File: src/rtl/starter_pkg.sv
// Shared constants and the word record carried through the starter receive path.
package starter_pkg;

  localparam int BYTE_W         = 8;
  localparam int WORD_W         = 32;
  localparam int BYTES_PER_WORD = 4;

  // One packed word plus the number of valid low-order byte lanes (1..4).
  typedef struct packed {
    logic [WORD_W-1:0] data;
    logic [2:0]        bytes;
  } starter_word_t;

endpackage

File: src/rtl/starter_fifo.sv
// Synchronous first-word-fall-through FIFO holding starter words.
// The head entry is visible on rdata whenever empty=0. rdata is 0 when the FIFO is empty.
// A push while full is ignored unless a pop happens in the same cycle.
module starter_fifo
  import starter_pkg::*;
#(
  parameter int WIDTH = $bits(starter_word_t),
  parameter int DEPTH = 8,
  localparam int AW   = $clog2(DEPTH)
) (
  input  logic             clk,
  input  logic             rst,
  input  logic             push,
  input  logic [WIDTH-1:0] wdata,
  input  logic             pop,
  output logic [WIDTH-1:0] rdata,
  output logic             full,
  output logic             empty,
  output logic [AW:0]      level
);

  logic [WIDTH-1:0] mem [DEPTH];
  logic [AW-1:0]    wr_ptr;
  logic [AW-1:0]    rd_ptr;
  logic [AW:0]      cnt;
  logic             do_push;
  logic             do_pop;

  assign empty   = (cnt == '0);
  assign full    = (cnt == (AW+1)'(DEPTH));
  assign level   = cnt;
  assign do_pop  = pop && !empty;
  // When full, a simultaneous pop frees the slot that the incoming word takes.
  assign do_push = push && (!full || do_pop);
  assign rdata   = empty ? '0 : mem[rd_ptr];

  // Pointer and occupancy bookkeeping.
  always_ff @(posedge clk) begin
    if (rst) begin
      wr_ptr <= '0;
      rd_ptr <= '0;
      cnt    <= '0;
    end else begin
      if (do_push) wr_ptr <= wr_ptr + 1'b1;
      if (do_pop)  rd_ptr <= rd_ptr + 1'b1;
      case ({do_push, do_pop})
        2'b10:   cnt <= cnt + 1'b1;
        2'b01:   cnt <= cnt - 1'b1;
        default: cnt <= cnt;
      endcase
    end
  end

  // Storage array. It has no reset because stale entries are never visible past the occupancy count.
  always_ff @(posedge clk) begin
    if (do_push) mem[wr_ptr] <= wdata;
  end

endmodule

File: src/rtl/starter_rx.sv
// Receiving end of the starter byte stream. Incoming bytes are packed little-endian into
// 32-bit words and buffered in a FWFT FIFO. Words that arrive while the FIFO is full are
// dropped, because the byte stream cannot be stalled. Each drop increments a saturating
// counter and sets a sticky flag.
//
// Output handshake: out_valid means out_data/out_bytes hold the oldest buffered word. That
// word is consumed on a rising edge where out_valid && out_ready. Both out_data and out_bytes
// stay stable until then. out_valid never depends combinationally on out_ready.
module starter_rx
  import starter_pkg::*;
#(
  parameter int DEPTH      = 8,
  parameter int DROP_CNT_W = 16
) (
  input  logic                    clk,
  input  logic                    rst,
  input  logic                    in_valid,
  input  logic [7:0]              in_data,
  input  logic                    flush,
  output logic                    out_valid,
  input  logic                    out_ready,
  output logic [31:0]             out_data,
  output logic [2:0]              out_bytes,
  output logic [$clog2(DEPTH):0]  level,
  output logic                    overflow,
  output logic [DROP_CNT_W-1:0]   drop_cnt
);

  logic [1:0]        idx;
  logic [WORD_W-1:0] acc;
  logic [WORD_W-1:0] lane_word;
  logic              push_req;
  logic              pop;
  logic              full;
  logic              empty;
  logic              drop;
  starter_word_t     push_word;
  starter_word_t     head_word;

  // Merge the current byte into its lane so that a completing byte or a coincident flush includes it.
  always_comb begin
    lane_word = acc;
    if (in_valid) lane_word[BYTE_W*idx +: BYTE_W] = in_data;
  end

  assign push_req        = (in_valid && (idx == 2'd3)) || (flush && ((idx != 2'd0) || in_valid));
  assign push_word.data  = lane_word;
  assign push_word.bytes = {1'b0, idx} + {2'b00, in_valid};
  assign pop             = out_valid && out_ready;
  assign drop            = push_req && full && !pop;

  // Packer state. Every push restarts the word, including a push that gets dropped.
  always_ff @(posedge clk) begin
    if (rst) begin
      idx <= 2'd0;
      acc <= '0;
    end else if (push_req) begin
      idx <= 2'd0;
      acc <= '0;
    end else if (in_valid) begin
      idx <= idx + 2'd1;
      acc <= lane_word;
    end
  end

  // Drop accounting. Only rst clears these two.
  always_ff @(posedge clk) begin
    if (rst) begin
      drop_cnt <= '0;
      overflow <= 1'b0;
    end else if (drop) begin
      if (drop_cnt != '1) drop_cnt <= drop_cnt + 1'b1;
      overflow <= 1'b1;
    end
  end

  starter_fifo #(
    .WIDTH ($bits(starter_word_t)),
    .DEPTH (DEPTH)
  ) u_fifo (
    .clk   (clk),
    .rst   (rst),
    .push  (push_req),
    .wdata (push_word),
    .pop   (pop),
    .rdata (head_word),
    .full  (full),
    .empty (empty),
    .level (level)
  );

  assign out_valid = !empty;
  assign out_data  = head_word.data;
  assign out_bytes = head_word.bytes;

endmodule

File: config.mk
export PLATFORM = asap7
export DESIGN_NAME = starter_rx
export DESIGN_NICKNAME = d
export VERILOG_FILES = /design/src/rtl/starter_pkg.sv /design/src/rtl/starter_fifo.sv /design/src/rtl/starter_rx.sv
export SDC_FILE = /design/constraint.sdc
export NUM_CORES = 1
export LEC_CHECK = 0
export BUFFER_PORTS_ARGS = -buffer_cell BUFx2_ASAP7_75t_R
export CORE_MARGIN = 1.5
export CORE_UTILIZATION = 50
export CORNER = TC
export DETAILED_ROUTE_END_ITERATION = 7
export PLACE_DENSITY = 0.75
export SLEW_MARGIN = 20
export SYNTH_ARGS = -nofsm -noshare
export SYNTH_HDL_FRONTEND = slang
export SYNTH_SLANG_ARGS = --single-unit
File: constraint.sdc
# times in ps, capacitances in fF
create_clock -name clk -period 420 [get_ports clk]
set_clock_uncertainty 5 [all_clocks]
set_input_delay 63 -clock clk [delete_from_list [all_inputs] [get_ports clk]]
set_output_delay 63 -clock clk [all_outputs]
set_load 2 [all_outputs]
Word-level counts from Yosys, hierarchy flattened
Memory sizes are Yosys's and may differ from the RTL's. A register that Yosys moved wholly into a read port is not among the register bits.
Cells that the tools add are included.
{"block": "word_totals", "elab_cells": 49, "mem_count": 1, "ram_bits": 280, "output_inout_bits": 57, "regBits": 61, "in_bits": 13}
{"block": "classes", "n_eq_ne": 5, "mux": 8, "add_sub_neg": 8, "shift": 2, "reduce_logical": 18}
{"memory": "u_fifo.mem", "words": 8, "width": 35, "rd": 1, "rd_clocked_by_memory_dff": 1, "write_ports": 1, "line": "starter_fifo.sv:22", "rtl": "logic [WIDTH-1:0] mem [DEPTH];"}
{"operator": "$mux W35", "count": 1}
{"operator": "$neg A5 Y34", "count": 1}
{"operator": "$shift A8 B34 Y32 const A", "count": 1}
{"operator": "$shiftx A8 B34 Y32", "count": 1}
{"operator": "$bwmux W32", "count": 1}
{"operator": "$mux W32", "count": 1}
{"operator": "$add A16 B1 Y16 const B", "count": 1}
{"operator": "$ne A16 B16 Y1 const B", "count": 1}
{"operator": "$pmux W4 S2", "count": 1}
{"operator": "$logic_and A1 B1 Y1", "count": 7}
{"operator": "$add A3 B1 Y3 const B", "count": 2}
{"operator": "$mux W3", "count": 2}
{"operator": "$add A4 B1 Y4 const B", "count": 1}
{"operator": "$eq A2 B2 Y1 const B", "count": 2}
{"operator": "$eq A4 B4 Y1 const B", "count": 1}
{"operator": "$logic_not A4 Y1", "count": 1}
{"operator": "$reduce_bool A2 Y1", "count": 2}
{"operator": "$sub A4 B1 Y4 const B", "count": 1}
{"operator": "$add A2 B1 Y3", "count": 1}
{"operator": "$logic_not A1 Y1", "count": 3}
{"operator": "$logic_or A1 B1 Y1", "count": 3}
{"operator": "$add A2 B1 Y2 const B", "count": 1}
{"operator": "$eq A2 B1 Y1 const B", "count": 1}
{"operator": "$mux W1", "count": 2}
{"operator": "other kinds (2)", "count": 2}

Depth between registers and ports, before layout
Gate-level depths: netlist of run 1.
{"block": "depth", "depth_word": 8, "depth_mapped": 10, "mapped_depth_nobuf": 8}

Modules after synthesis
From an unflattened synthesis of run 1, not the netlist that was laid out.
{"block": "hier_totals", "cells_unflattened": 1832, "hier_area_um2": 233.586}
{"module": "starter_fifo", "cells_each": 1564, "seq_area_each_um2": 85.439, "n_inst": 1, "area_each_um2": 199.527}
{"module": "starter_rx", "cells_each": 268, "seq_area_each_um2": 14.872, "n_inst": 1, "area_each_um2": 34.059}

Worst setup path after synthesis of run 1
OpenSTA, ideal clock, no wires.
{"block": "synth_timing", "path_kind": "flip-flop to output port", "start": "register (tool-made name)", "end": "output out_data[10]", "setup_slack_ps": 105.0, "arrival_time_ps": 247.0, "stages_incl_launch_ff": 8, "path_buffers": 3, "required_time_ps": 352.0, "path_cell_list": "DFFHQNx1 > BUFx2 > BUFx2 > BUFx2 > NAND2x1 > OA211x2 > OR3x1 > AND3x1"}
{"item": "end, declared", "line": "starter_rx.sv:22", "rtl": "output logic [31:0] out_data,"}

==> flow_metrics.env, run 1 <==
export IMPL_maxSlewViolCount=0
export IMPL_place_area_um2=236
export IMPL_io_pins=70
export IMPL_dpl_hpwl_um=2610
export IMPL_setup_viol=29
export IMPL_vias_per_cell=7.71
export IMPL_num_rows=80
export IMPL_tightest_slew_ps=161
export IMPL_nNetsFinal=1860
export IMPL_postLayoutCellArea_um2=251
export IMPL_post_place_ws_ps=67.3
export IMPL_yosysWarnings=1
export IMPL_peakVddDrop_mv=9.07
export IMPL_yosysMostFrequentCell="NAND2x1"
export IMPL_crit_type="flip-flop to output port"
export IMPL_htree_levels=1
export IMPL_cp_data_required_time_ps=352
export IMPL_clockRootBuffer="BUFx8"
export IMPL_pwr_density_cell_nw_per_um2=15100
export IMPL_async_reset_ff_frac=0
export IMPL_cp_top_family="flip-flops"
export IMPL_drt_iter0_markers=420
export IMPL_syn_inst=1836
export IMPL_chipHeight_um=24.8
export IMPL_portBuffers=69
export IMPL_dp_cells=1958
export IMPL_violations="negative setup slack"
export IMPL_firstDrtPassIters=3
export IMPL_grt_overflow_total=0
export IMPL_postRouteAntennaNets=0
export IMPL_drive_above_1_share=0.354
export IMPL_startpoint_type="flip-flop"
export IMPL_place_congestion=0.554
export IMPL_crit_slowest_cell="DFFHQNx2"
export IMPL_whs_path_depth=3
export IMPL_cts_path_max_buffers=3
export IMPL_synth_area_top_cells="DFFHQNx1 (42%), NAND2x1 (16%), OA21x2 (12%)"
export IMPL_cts_tree="built"
export IMPL_grt_first_pass_wirelength_um=7050
export IMPL_area_growth_pct=5.34
export IMPL_min_period_over_period=1.04
export IMPL_yosysTopAreaCell="DFFHQNx1"
export IMPL_synth_fp_nets=1850
export IMPL_dieArea_um2=616
export IMPL_wl_per_cell_um=2.28
export IMPL_yosys_most_used_dff="DFFHQNx1"
export IMPL_ys_seq_elements=344
export IMPL_hold_path_class="input pin to flip-flop"
export IMPL_synth_cell_types=36
export IMPL_instances_no_fill=2020
export IMPL_rrSetupSlack_ps=60
export IMPL_crit_chain="BUFx8, OA211x2, OR3x1, AND3x1, BUFx3"
export IMPL_vias=15600
export IMPL_crit_arrival_ps=369
export IMPL_synth_common_cells="NAND2x1 (429), DFFHQNx1 (344), OA21x2 (288), INVx1 (174), OA211x2 (142)"
export IMPL_reg2reg_depth=6
export IMPL_grt_pass1_vias=13700
export IMPL_cts_sinks=344
export IMPL_critPathMaxStageDelay_ps=68
export IMPL_fin_util=0.534
export IMPL_die_w_um=24.8
export IMPL_clkTransAtPathRegs_ps=16
export IMPL_slew_headroom=0.496
export IMPL_avgSynthCellArea_um2=0.130
export IMPL_clk_latency_ps=91
export IMPL_rsz0062_at_grt="true"
export IMPL_path_max_fanout=70
export IMPL_maxCapViolations=0
export IMPL_numCtsBuffers=20
export IMPL_cp_depth=5
export IMPL_fmax_mhz=2290
export IMPL_path_buf_inv=2
export IMPL_ys_seq_area_frac=0.421
export IMPL_fin_ws_ps=-17.2
export IMPL_n_fill_cell=2297
export IMPL_wirelength_um=4610
export IMPL_diodes=0
export IMPL_start_util=0.507
export IMPL_period_needed_ps=437
export IMPL_leakagePower_nw=251
export IMPL_synth_area_um2=238
export IMPL_synth_top_area_frac=0.421
export IMPL_status="finished with violations"
export IMPL_drcViolationCount=0
export IMPL_grt_total_usage=0.0856
export IMPL_finalHoldViolCount=0
export IMPL_grt_max_degree=71
export IMPL_crit_path_end_kind="output port"
export IMPL_fin_tns_setup_ps=-195
export IMPL_fp_coreArea_um2=470
-- logic make-up (layout without fill, tap and decap cells) --
logic type,count (synthesis),count (layout),share of synthesized area
xor gates and xnor gates,5,5,0.00337
and+or+nand+nor,683,683,0.256
adders and majority gates,1,1,0.000857
DFF,344,344,0.421
AOI/OAI and AO/OA,488,488,0.219
buffers and inverters,315,339,0.100
-- state kept, by name, summed over array words and instances, names as in the netlist, named ones only --
signal         cells
overflow           1
u_fifo.mem       280
acc               32
u_fifo.wr_ptr      3
u_fifo.rd_ptr      3
idx                2
drop_cnt          16
u_fifo.level       4
-- path summary, 6_finish.rpt --
| kind | end | startpoint |
|---|---|---|
| worst max-delay path | out_data[12] | flip-flop |
| worst max register to register | u_fifo.mem[4][17] | u_fifo.level[2] |
| worst min-delay path | drop_cnt[8] | rst |
| worst min register to register | drop_cnt[14] | drop_cnt[15] |
-- where the power goes --
part           total [mW]  internal, mW  leakage [nW]  switching, mW
Clock               0.729         0.386          12.5          0.343
Sequential           1.50          1.33          75.8          0.164
Combinational        1.55         0.878           163          0.675
Total                3.78          2.60           251           1.18
-- layout make-up --
type                            instances  area (um2)  area share
Timing Repair Buffer                  129        15.9      0.0632
Clock inverter                          5       0.539     0.00215
Multi-Input combinational cell       1177         114       0.455
Tap cell                              160        4.67      0.0186
Inverter                              174        7.65      0.0305
Clock buffer                           31        7.70      0.0307
Sequential cell                       344         100       0.400
-- what timing repair did --
action,CTS,global route
endpoints found under the setup margin,35,35
setup buffers,3,7
endpoints found under the hold margin,4,0
gates cloned,3,13
pin swaps,24,8
gates resized for setup,37,51
hold buffers,1,0
-- worst register-to-register path, stage by stage, from the launching register on --
cell	delay, ps
DFFHQNx1	80
NAND3x2	39
NOR2x2	31
OR5x1	57
BUFx6f	48
NAND2x1	59
OA21x2	26
-- per-layer routing --
metal	routed length, um	share of wire	up-vias	track usage
M7	0	0	-	0
M6	2	0.00043	0	0
M5	61	0.013	2	0.0117
M4	519	0.11	83	0.0195
M3	2230	0.48	816	0.173
M2	1790	0.39	8606	0.211
M1	-	-	6067	-
-- cell usage in the layout, fill, tap and decap left out, drive strengths merged, types with 3 or more instances in the layout --
cell,instances
OA21,288
AND2,40
AND4,7
OR4,6
NOR2,40
BUF,160
OR2,8
INV,179
AOI21,4
XNOR2,4
NAND3,4
OR5,10
OR3,78
AO21,43
NAND2,429
AND3,57
DFFHQN,344
AOI221,3
OA211,142
-- through the flow --
stage          power (mW)  hold slack (ps)
2_1_floorplan        2.67             53.1
3_3_place_gp         2.86             55.7
3_5_place_dp         2.87             56.8
4_1_cts              3.66             6.39
5_1_grt              3.90             6.69
6_report             3.78             9.46
Note: power is estimated with default switching activity, not from simulation.
==> inputs of run 2 (changes only) <==
Settings changed: CELL_PAD_IN_SITES_DETAIL_PLACEMENT from default to 1, CELL_PAD_IN_SITES_GLOBAL_PLACEMENT from default to 2, CORE_UTILIZATION 50 to 42, PLACE_DENSITY 0.75 to default, PLACE_DENSITY_LB_ADDON from default to 0.1, SKIP_CTS_REPAIR_TIMING from default to 1.
==> run 2 against run 1 <==
  * The run still ends with negative setup slack unresolved
  * Final cell count grew 0.40%
  * Fmax grew 1.3%
  * Die area grew 17%
  * Design area shrank 0.25%
  * Clock power grew 5.1%
  * Sequential power is essentially flat
  * Sequential share of layout area grew 0.10 points
  * Utilization shrank 8.5 points
  * Via count shrank 1.4%
  * Flip-flop and latch count is the same
  * Worst hold slack gained 2.0 ps
  * Largest cell class unchanged
==> flow_metrics.env, run 2 (synthesis gave the netlist of run 1 again) <==
export IMPL_period_needed_ps=431
export IMPL_crit_path_frequent_cell="BUFx12f"
export IMPL_crit_path_end_kind="output port"
export IMPL_grt_first_pass_wirelength_um=7610
export IMPL_wl_per_cell_um=2.51
export IMPL_grt_pass1_vias=14000
export IMPL_r2r_end="u_fifo.mem[6][15]"
export IMPL_drive_above_1_share=0.355
export IMPL_crit_arrival_ps=363
export IMPL_instances_no_fill=2028
export IMPL_cp_top_family="buffers and inverters"
export IMPL_rsz0062_at_grt="true"
export IMPL_grt_total_usage=0.0808
export IMPL_startpoint_type="flip-flop"
export IMPL_violations="negative setup slack"
export IMPL_hold_path_class="input pin to flip-flop"
export IMPL_fin_util=0.448
export IMPL_n_fill_cell=3419
export IMPL_largest_reg_flops=280
export IMPL_reg2reg_depth=6
export IMPL_crit_type="flip-flop to output port"
export IMPL_area_growth_pct=5.08
export IMPL_leakagePower_nw=247
export IMPL_firstDrtPassIters=4
export IMPL_clockRootBuffer="BUFx8"
export IMPL_min_period_over_period=1.03
export IMPL_io_pins=70
export IMPL_crit_chain="BUFx6f, BUFx12f, BUFx12f, OA211x2, OR3x1, AND3x1, BUFx3"
export IMPL_rrSetupSlack_ps=23
export IMPL_clk_latency_ps=91
export IMPL_cts_tree="built"
export IMPL_num_rows=87
export IMPL_path_buf_inv=4
export IMPL_whs_path_depth=3
export IMPL_path_max_fanout=8
export IMPL_crit_slowest_cell="DFFHQNx3"
export IMPL_reg_largest_list="u_fifo.mem (280), acc (32), drop_cnt (16)"
export IMPL_final_common_cell="NAND2x1"
export IMPL_setup_viol=31
export IMPL_cts_path_max_buffers=3
export IMPL_combPwrFrac=0.398
export IMPL_dp_cells=1973
export IMPL_largest_register="u_fifo.mem"
export IMPL_fin_hold_ws_ps=11.4
export IMPL_grt_max_degree=71
export IMPL_maxCapViolations=0
export IMPL_sequentialPowerShare=0.399
export IMPL_clock_power_share=0.204
export IMPL_p_int_mw=2.58
export IMPL_numCtsBuffers=21
export IMPL_dieArea_um2=719
export IMPL_fin_ws_ps=-11.5
export IMPL_postRouteAntennaNets=0
export IMPL_slew_headroom=0.278
export IMPL_vias=15300
export IMPL_vias_per_cell=7.57
export IMPL_dpl_hpwl_um=2890
export IMPL_critPathMaxStageDelay_ps=82
export IMPL_chipHeight_um=26.8
export IMPL_finalHoldViolCount=0
export IMPL_portBuffers=69
export IMPL_grtUsagem3=0.167
export IMPL_die_w_um=26.8
export IMPL_switching_share=0.314
export IMPL_status="finished with violations"
export IMPL_top_usage_layer="M2"
export IMPL_fp_coreArea_um2=558
export IMPL_diodes=0
export IMPL_cts_sinks=344
export IMPL_hold_end="drop_cnt[8]"
export IMPL_use_m2=0.197
export IMPL_reg2reg_from="u_fifo.level[2]"
export IMPL_wirelength_um=5090
export IMPL_grt_overflow_total=0
export IMPL_p_sw_mw=1.18
export IMPL_gr_usage_m4=0.0139
export IMPL_peakVddDrop_mv=4.75
export IMPL_drt_iter0_markers=265
export IMPL_final_cell_mix="NAND2x1 (422), DFFHQNx1 (342), OA21x2 (288), INVx1 (172), OA211x2 (142)"
export IMPL_nNetsFinal=1854
export IMPL_tightest_slew_ps=231
export IMPL_cp_data_required_time_ps=352
export IMPL_place_area_um2=236
export IMPL_htree_levels=1
export IMPL_fmax_mhz=2320
export IMPL_maxSlewViolCount=0
export IMPL_drcViolationCount=0
export IMPL_postLayoutCellArea_um2=250
export IMPL_clkTransAtPathRegs_ps=16
export IMPL_min_from="rst"
export IMPL_place_congestion=0.535
export IMPL_pwr_density_cell_nw_per_um2=15000
export IMPL_start_util=0.427
run 2: cell count changes in the layout (fill, tap and decap cells not counted), moves of 2 or more:
cell     previous run  this run
BUFx10              2         8
BUFx12f            17        11
BUFx2              54        60
BUFx3              37        28
BUFx8               5         3
NAND2x1           427       422
NAND2x2             2         7
run 2: routing by layer:
layer,vias up,wire [um],part of all wire
M7,-,0,0
M6,0,0,0
M5,0,93,0.018
M4,85,259,0.051
M3,419,2470,0.48
M2,8790,2270,0.45
M1,6055,-,-
run 2: final cells by class:
type | count | area, um2 | area share
clock inverters | 4 | 0.598 | 0.00239
repair buffers | 122 | 13.9 | 0.0555
inverters | 174 | 7.67 | 0.0306
flip-flops and latches | 344 | 100 | 0.401
multi-input cells | 1177 | 114 | 0.457
well taps | 174 | 5.07 | 0.0203
clock buffers | 33 | 8.28 | 0.0331
run 2: power groups by stage:
stage | Combinational, mW | Clock [mW] | Sequential, mW
2_1_floorplan | 1.16 | 0 | 1.51
3_3_place_gp | 1.35 | 0 | 1.53
3_5_place_dp | 1.36 | 0 | 1.53
4_1_cts | 1.37 | 0.781 | 1.50
5_1_grt | 1.57 | 0.809 | 1.51
6_report | 1.49 | 0.766 | 1.50
run 2: worst register-to-register path, delay by kind of cell (launching register included):
kind                   cells  stage delay [ps]
AOI/OAI and AO/OA          1               28
and+or+nand+nor            4              238
buffers and inverters      1               30
DFF                        1               80
run 2: worst max path at each step:
stage	from	to	slack, ps	cells past startpoint
2_1_floorplan	flip-flop	out_data[10]	105	7
3_3_place_gp	u_fifo.level[2]	u_fifo.mem[5][22]	56	6
3_5_place_dp	u_fifo.level[2]	u_fifo.mem[5][18]	53	6
4_1_cts	flip-flop	out_data[21]	-43	5
5_1_grt	flip-flop	out_data[13]	-25	7
6_report	flip-flop	out_bytes[2]	-11	7
run 2: stage by stage:
stage                     total power [mW]  setup slack, ps  setup TNS [ps]
after floorplan                       2.67              105               0
after global placement                2.88             55.5               0
after detailed placement              2.89             53.4               0
after CTS                             3.64            -42.8           -1356
after global routing                  3.89            -24.6            -643
final                                 3.76            -11.5            -196
==> inputs of run 3 (changes only) <==
Settings changed: CORE_UTILIZATION 42 to 41, SYNTH_HIERARCHICAL from default to 1, SYNTH_MINIMUM_KEEP_SIZE from default to 0.
==> run 3 against run 2 <==
  * The run still ends with negative setup slack unresolved
  * Critical path depth rose by 1
  * Register-to-register slack worse by 16 ps
  * First-iteration DRC count up 18%
  * Worst hold slack got worse by 0.15 ps
  * Flip-flop and latch count stayed put
  * Sequential power decreased by 12%
  * Worst setup slack worse by 0.73 ps
  * Fmax shrank 0.17%
  * Synthesized area shrank 1.9%
  * Via count down 0.70%
  * Critical path type unchanged
  * Highest routed layer unchanged
==> flow_metrics.env, run 3 <==
export IMPL_htree_levels=1
export IMPL_yosys_area_share_adder=0.000874
export IMPL_synth_top_area_frac=0.429
export IMPL_pwr_density_cell_nw_per_um2=10900
export IMPL_leakagePower_nw=264
export IMPL_cts_tree="built"
export IMPL_drive_above_1_share=0.291
export IMPL_dp_cells=1982
export IMPL_num_rows=87
export IMPL_fmax_mhz=2310
export IMPL_status="finished with violations"
export IMPL_clk_latency_ps=90
export IMPL_synth_compound_area_share=0.213
export IMPL_yosys_area_share_simple=0.262
export IMPL_dieArea_um2=722
export IMPL_peakVddDrop_mv=3.53
export IMPL_yosysTopAreaCell="DFFHQNx1"
export IMPL_synth_comb_area_leader="simple AND/OR/NAND/NOR gates"
export IMPL_fp_coreArea_um2=559
export IMPL_violations="negative setup slack"
export IMPL_crit_arrival_ps=364
export IMPL_nNetsFinal=1871
export IMPL_tightest_slew_ps=193
export IMPL_clockRootBuffer="BUFx8"
export IMPL_post_place_ws_ps=22.8
export IMPL_ys_seq_elements=344
export IMPL_combPwrFrac=0.253
export IMPL_fin_hold_ws_ps=11.3
export IMPL_final_cell_mix="DFFHQNx1 (341), NAND2x1 (288), NOR2x1 (183), AO21x1 (180), INVx1 (172)"
export IMPL_synthXorXnorAreaFrac=0.00624
export IMPL_maxCapViolations=0
export IMPL_sequentialPowerShare=0.482
export IMPL_switching_share=0.277
export IMPL_largest_reg_flops=280
export IMPL_ys_seq_area_frac=0.429
export IMPL_dpl_hpwl_um=2980
export IMPL_setup_viol=31
export IMPL_synth_area_top_cells="DFFHQNx1 (43%), NAND2x1 (11%), OA211x2 (7.2%)"
export IMPL_path_max_fanout=11
export IMPL_place_congestion=0.533
export IMPL_p_sw_mw=0.755
export IMPL_startpoint_type="flip-flop"
export IMPL_clkTransAtPathRegs_ps=15
export IMPL_p_total_mw=2.73
export IMPL_n_fill_cell=3489
export IMPL_fin_tns_setup_ps=-238
export IMPL_crit_chain="BUFx12f, BUFx6f, BUFx16f, NAND2x1, OA211x2, OR3x1, AND3x1, BUFx2"
export IMPL_avgSynthCellArea_um2=0.128
export IMPL_grt_overflow_total=0
export IMPL_cts_sinks=344
export IMPL_cts_path_max_buffers=3
export IMPL_path_buf_inv=4
export IMPL_crit_type="flip-flop to output port"
export IMPL_maxSlewViolCount=0
export IMPL_wl_per_cell_um=2.53
export IMPL_grt_total_usage=0.0789
export IMPL_start_util=0.418
export IMPL_vias=15200
export IMPL_diodes=0
export IMPL_instances_no_fill=2041
export IMPL_min_period_over_period=1.03
export IMPL_yosysWarnings=33
export IMPL_die_w_um=26.9
export IMPL_yosys_most_used_dff="DFFHQNx1"
export IMPL_grt_max_degree=89
export IMPL_grt_pass1_vias=13800
export IMPL_drcViolationCount=0
export IMPL_wirelength_um=5160
export IMPL_cp_top_family="buffers and inverters"
export IMPL_synth_common_cells="DFFHQNx1 (344), NAND2x1 (288), NOR2x1 (183), AO21x1 (180), INVx1 (176)"
export IMPL_final_seq_area_um2=100
export IMPL_synth_cell_types=38
export IMPL_critPathMaxStageDelay_ps=71
export IMPL_finalHoldViolCount=0
export IMPL_postRouteAntennaNets=0
export IMPL_chipHeight_um=26.9
export IMPL_portBuffers=69
export IMPL_synth_area_um2=234
export IMPL_largest_register="u_fifo/mem"
export IMPL_period_needed_ps=432
export IMPL_final_common_cell="DFFHQNx1"
export IMPL_slew_headroom=0.397
export IMPL_p_int_mw=1.97
export IMPL_firstDrtPassIters=3
export IMPL_async_reset_ff_frac=0
export IMPL_hold_path_class="input pin to flip-flop"
export IMPL_clock_power_share=0.265
export IMPL_grt_first_pass_wirelength_um=7480
export IMPL_numCtsBuffers=21
export IMPL_area_growth_pct=7.39
export IMPL_multi_input_area_um2=113
export IMPL_rsz0062_at_grt="true"
export IMPL_crit_path_end_kind="output port"
export IMPL_synth_fp_nets=1846
export IMPL_io_pins=70
export IMPL_syn_inst=1832
export IMPL_reg_largest_list="u_fifo/mem (280), acc (32), drop_cnt (16)"
export IMPL_crit_slowest_cell="DFFHQNx3"
export IMPL_yosysMostFrequentCell="DFFHQNx1"
export IMPL_drt_iter0_markers=312
export IMPL_cp_data_required_time_ps=352
export IMPL_fin_ws_ps=-12.2
export IMPL_vias_per_cell=7.47
run 3: cell types whose count changed after synthesis, moves of 17 or more:
cell	delta
BUFx3	+17
AO21x1	+137
NAND2x1	-141
OA21x2	-141
BUFx12f	-17
NOR2x1	+144
run 3: metal layers:
metal / routed length (um) / part of all wire / GRT usage
M2: 2460 / 0.48 / 0.205
M4: 242 / 0.047 / 0.0136
M3: 2390 / 0.46 / 0.154
M7: 0 / 0 / 0
M5: 72 / 0.014 / 0.0106
M6: 0 / 0 / 0
run 3: logic make-up after synthesis:
group	after synthesis
DFF	344
buffers and inverters	313
AOI/OAI and AO/OA	486
adders and majority gates	1
and+or+nand+nor	679
xor gates and xnor gates	9
run 3: through the flow:
| step | util | area (um2) |
|---|---|---|
| after floorplan | - | 234 |
| after global placement | 0.423 | 237 |
| after detailed placement | 0.423 | 237 |
| after CTS | 0.437 | 244 |
| after global routing | 0.448 | 251 |
| final | 0.448 | 251 |
run 3: power groups by stage:
stage	Combinational (mW)	Clock, mW	Sequential, mW
after global placement	0.618	0	1.35
after detailed placement	0.623	0	1.35
after CTS	0.627	0.737	1.32
final	0.690	0.723	1.32
after floorplan	0.543	0	1.34
after global routing	0.725	0.764	1.32
run 3: area by class of cell:
class	instances	area share
well taps	174	0.0202
flip-flops and latches	344	0.400
repair buffers	137	0.0672
inverters	178	0.0316
multi-input cells	1175	0.449
clock buffers	33	0.0317
run 3: worst paths after layout:
check / startpoint / endpoint / slack, ps / depth (start not counted)
worst max-delay path: flip-flop / out_data[27] / -12 / 8
worst min-delay path: rst / drop_cnt[4] / 11 / 3
worst max register to register: u_fifo/level[0] / u_fifo/mem[3][23] / 7 / 11
worst min register to register: drop_cnt[7] / drop_cnt[7] / 57 / 1
run 3: worst reg2reg max path, stage delays in order (launching register included):
cell and delay [ps]:
DFFHQNx2 61, AND3x4 34, NAND2x2 17, INVx4 12, INVx2 13, AND2x2 30, INVx2 18, AO31x2 32
OR4x1 56, BUFx24 38, NAND2x1 54, OA21x2 25
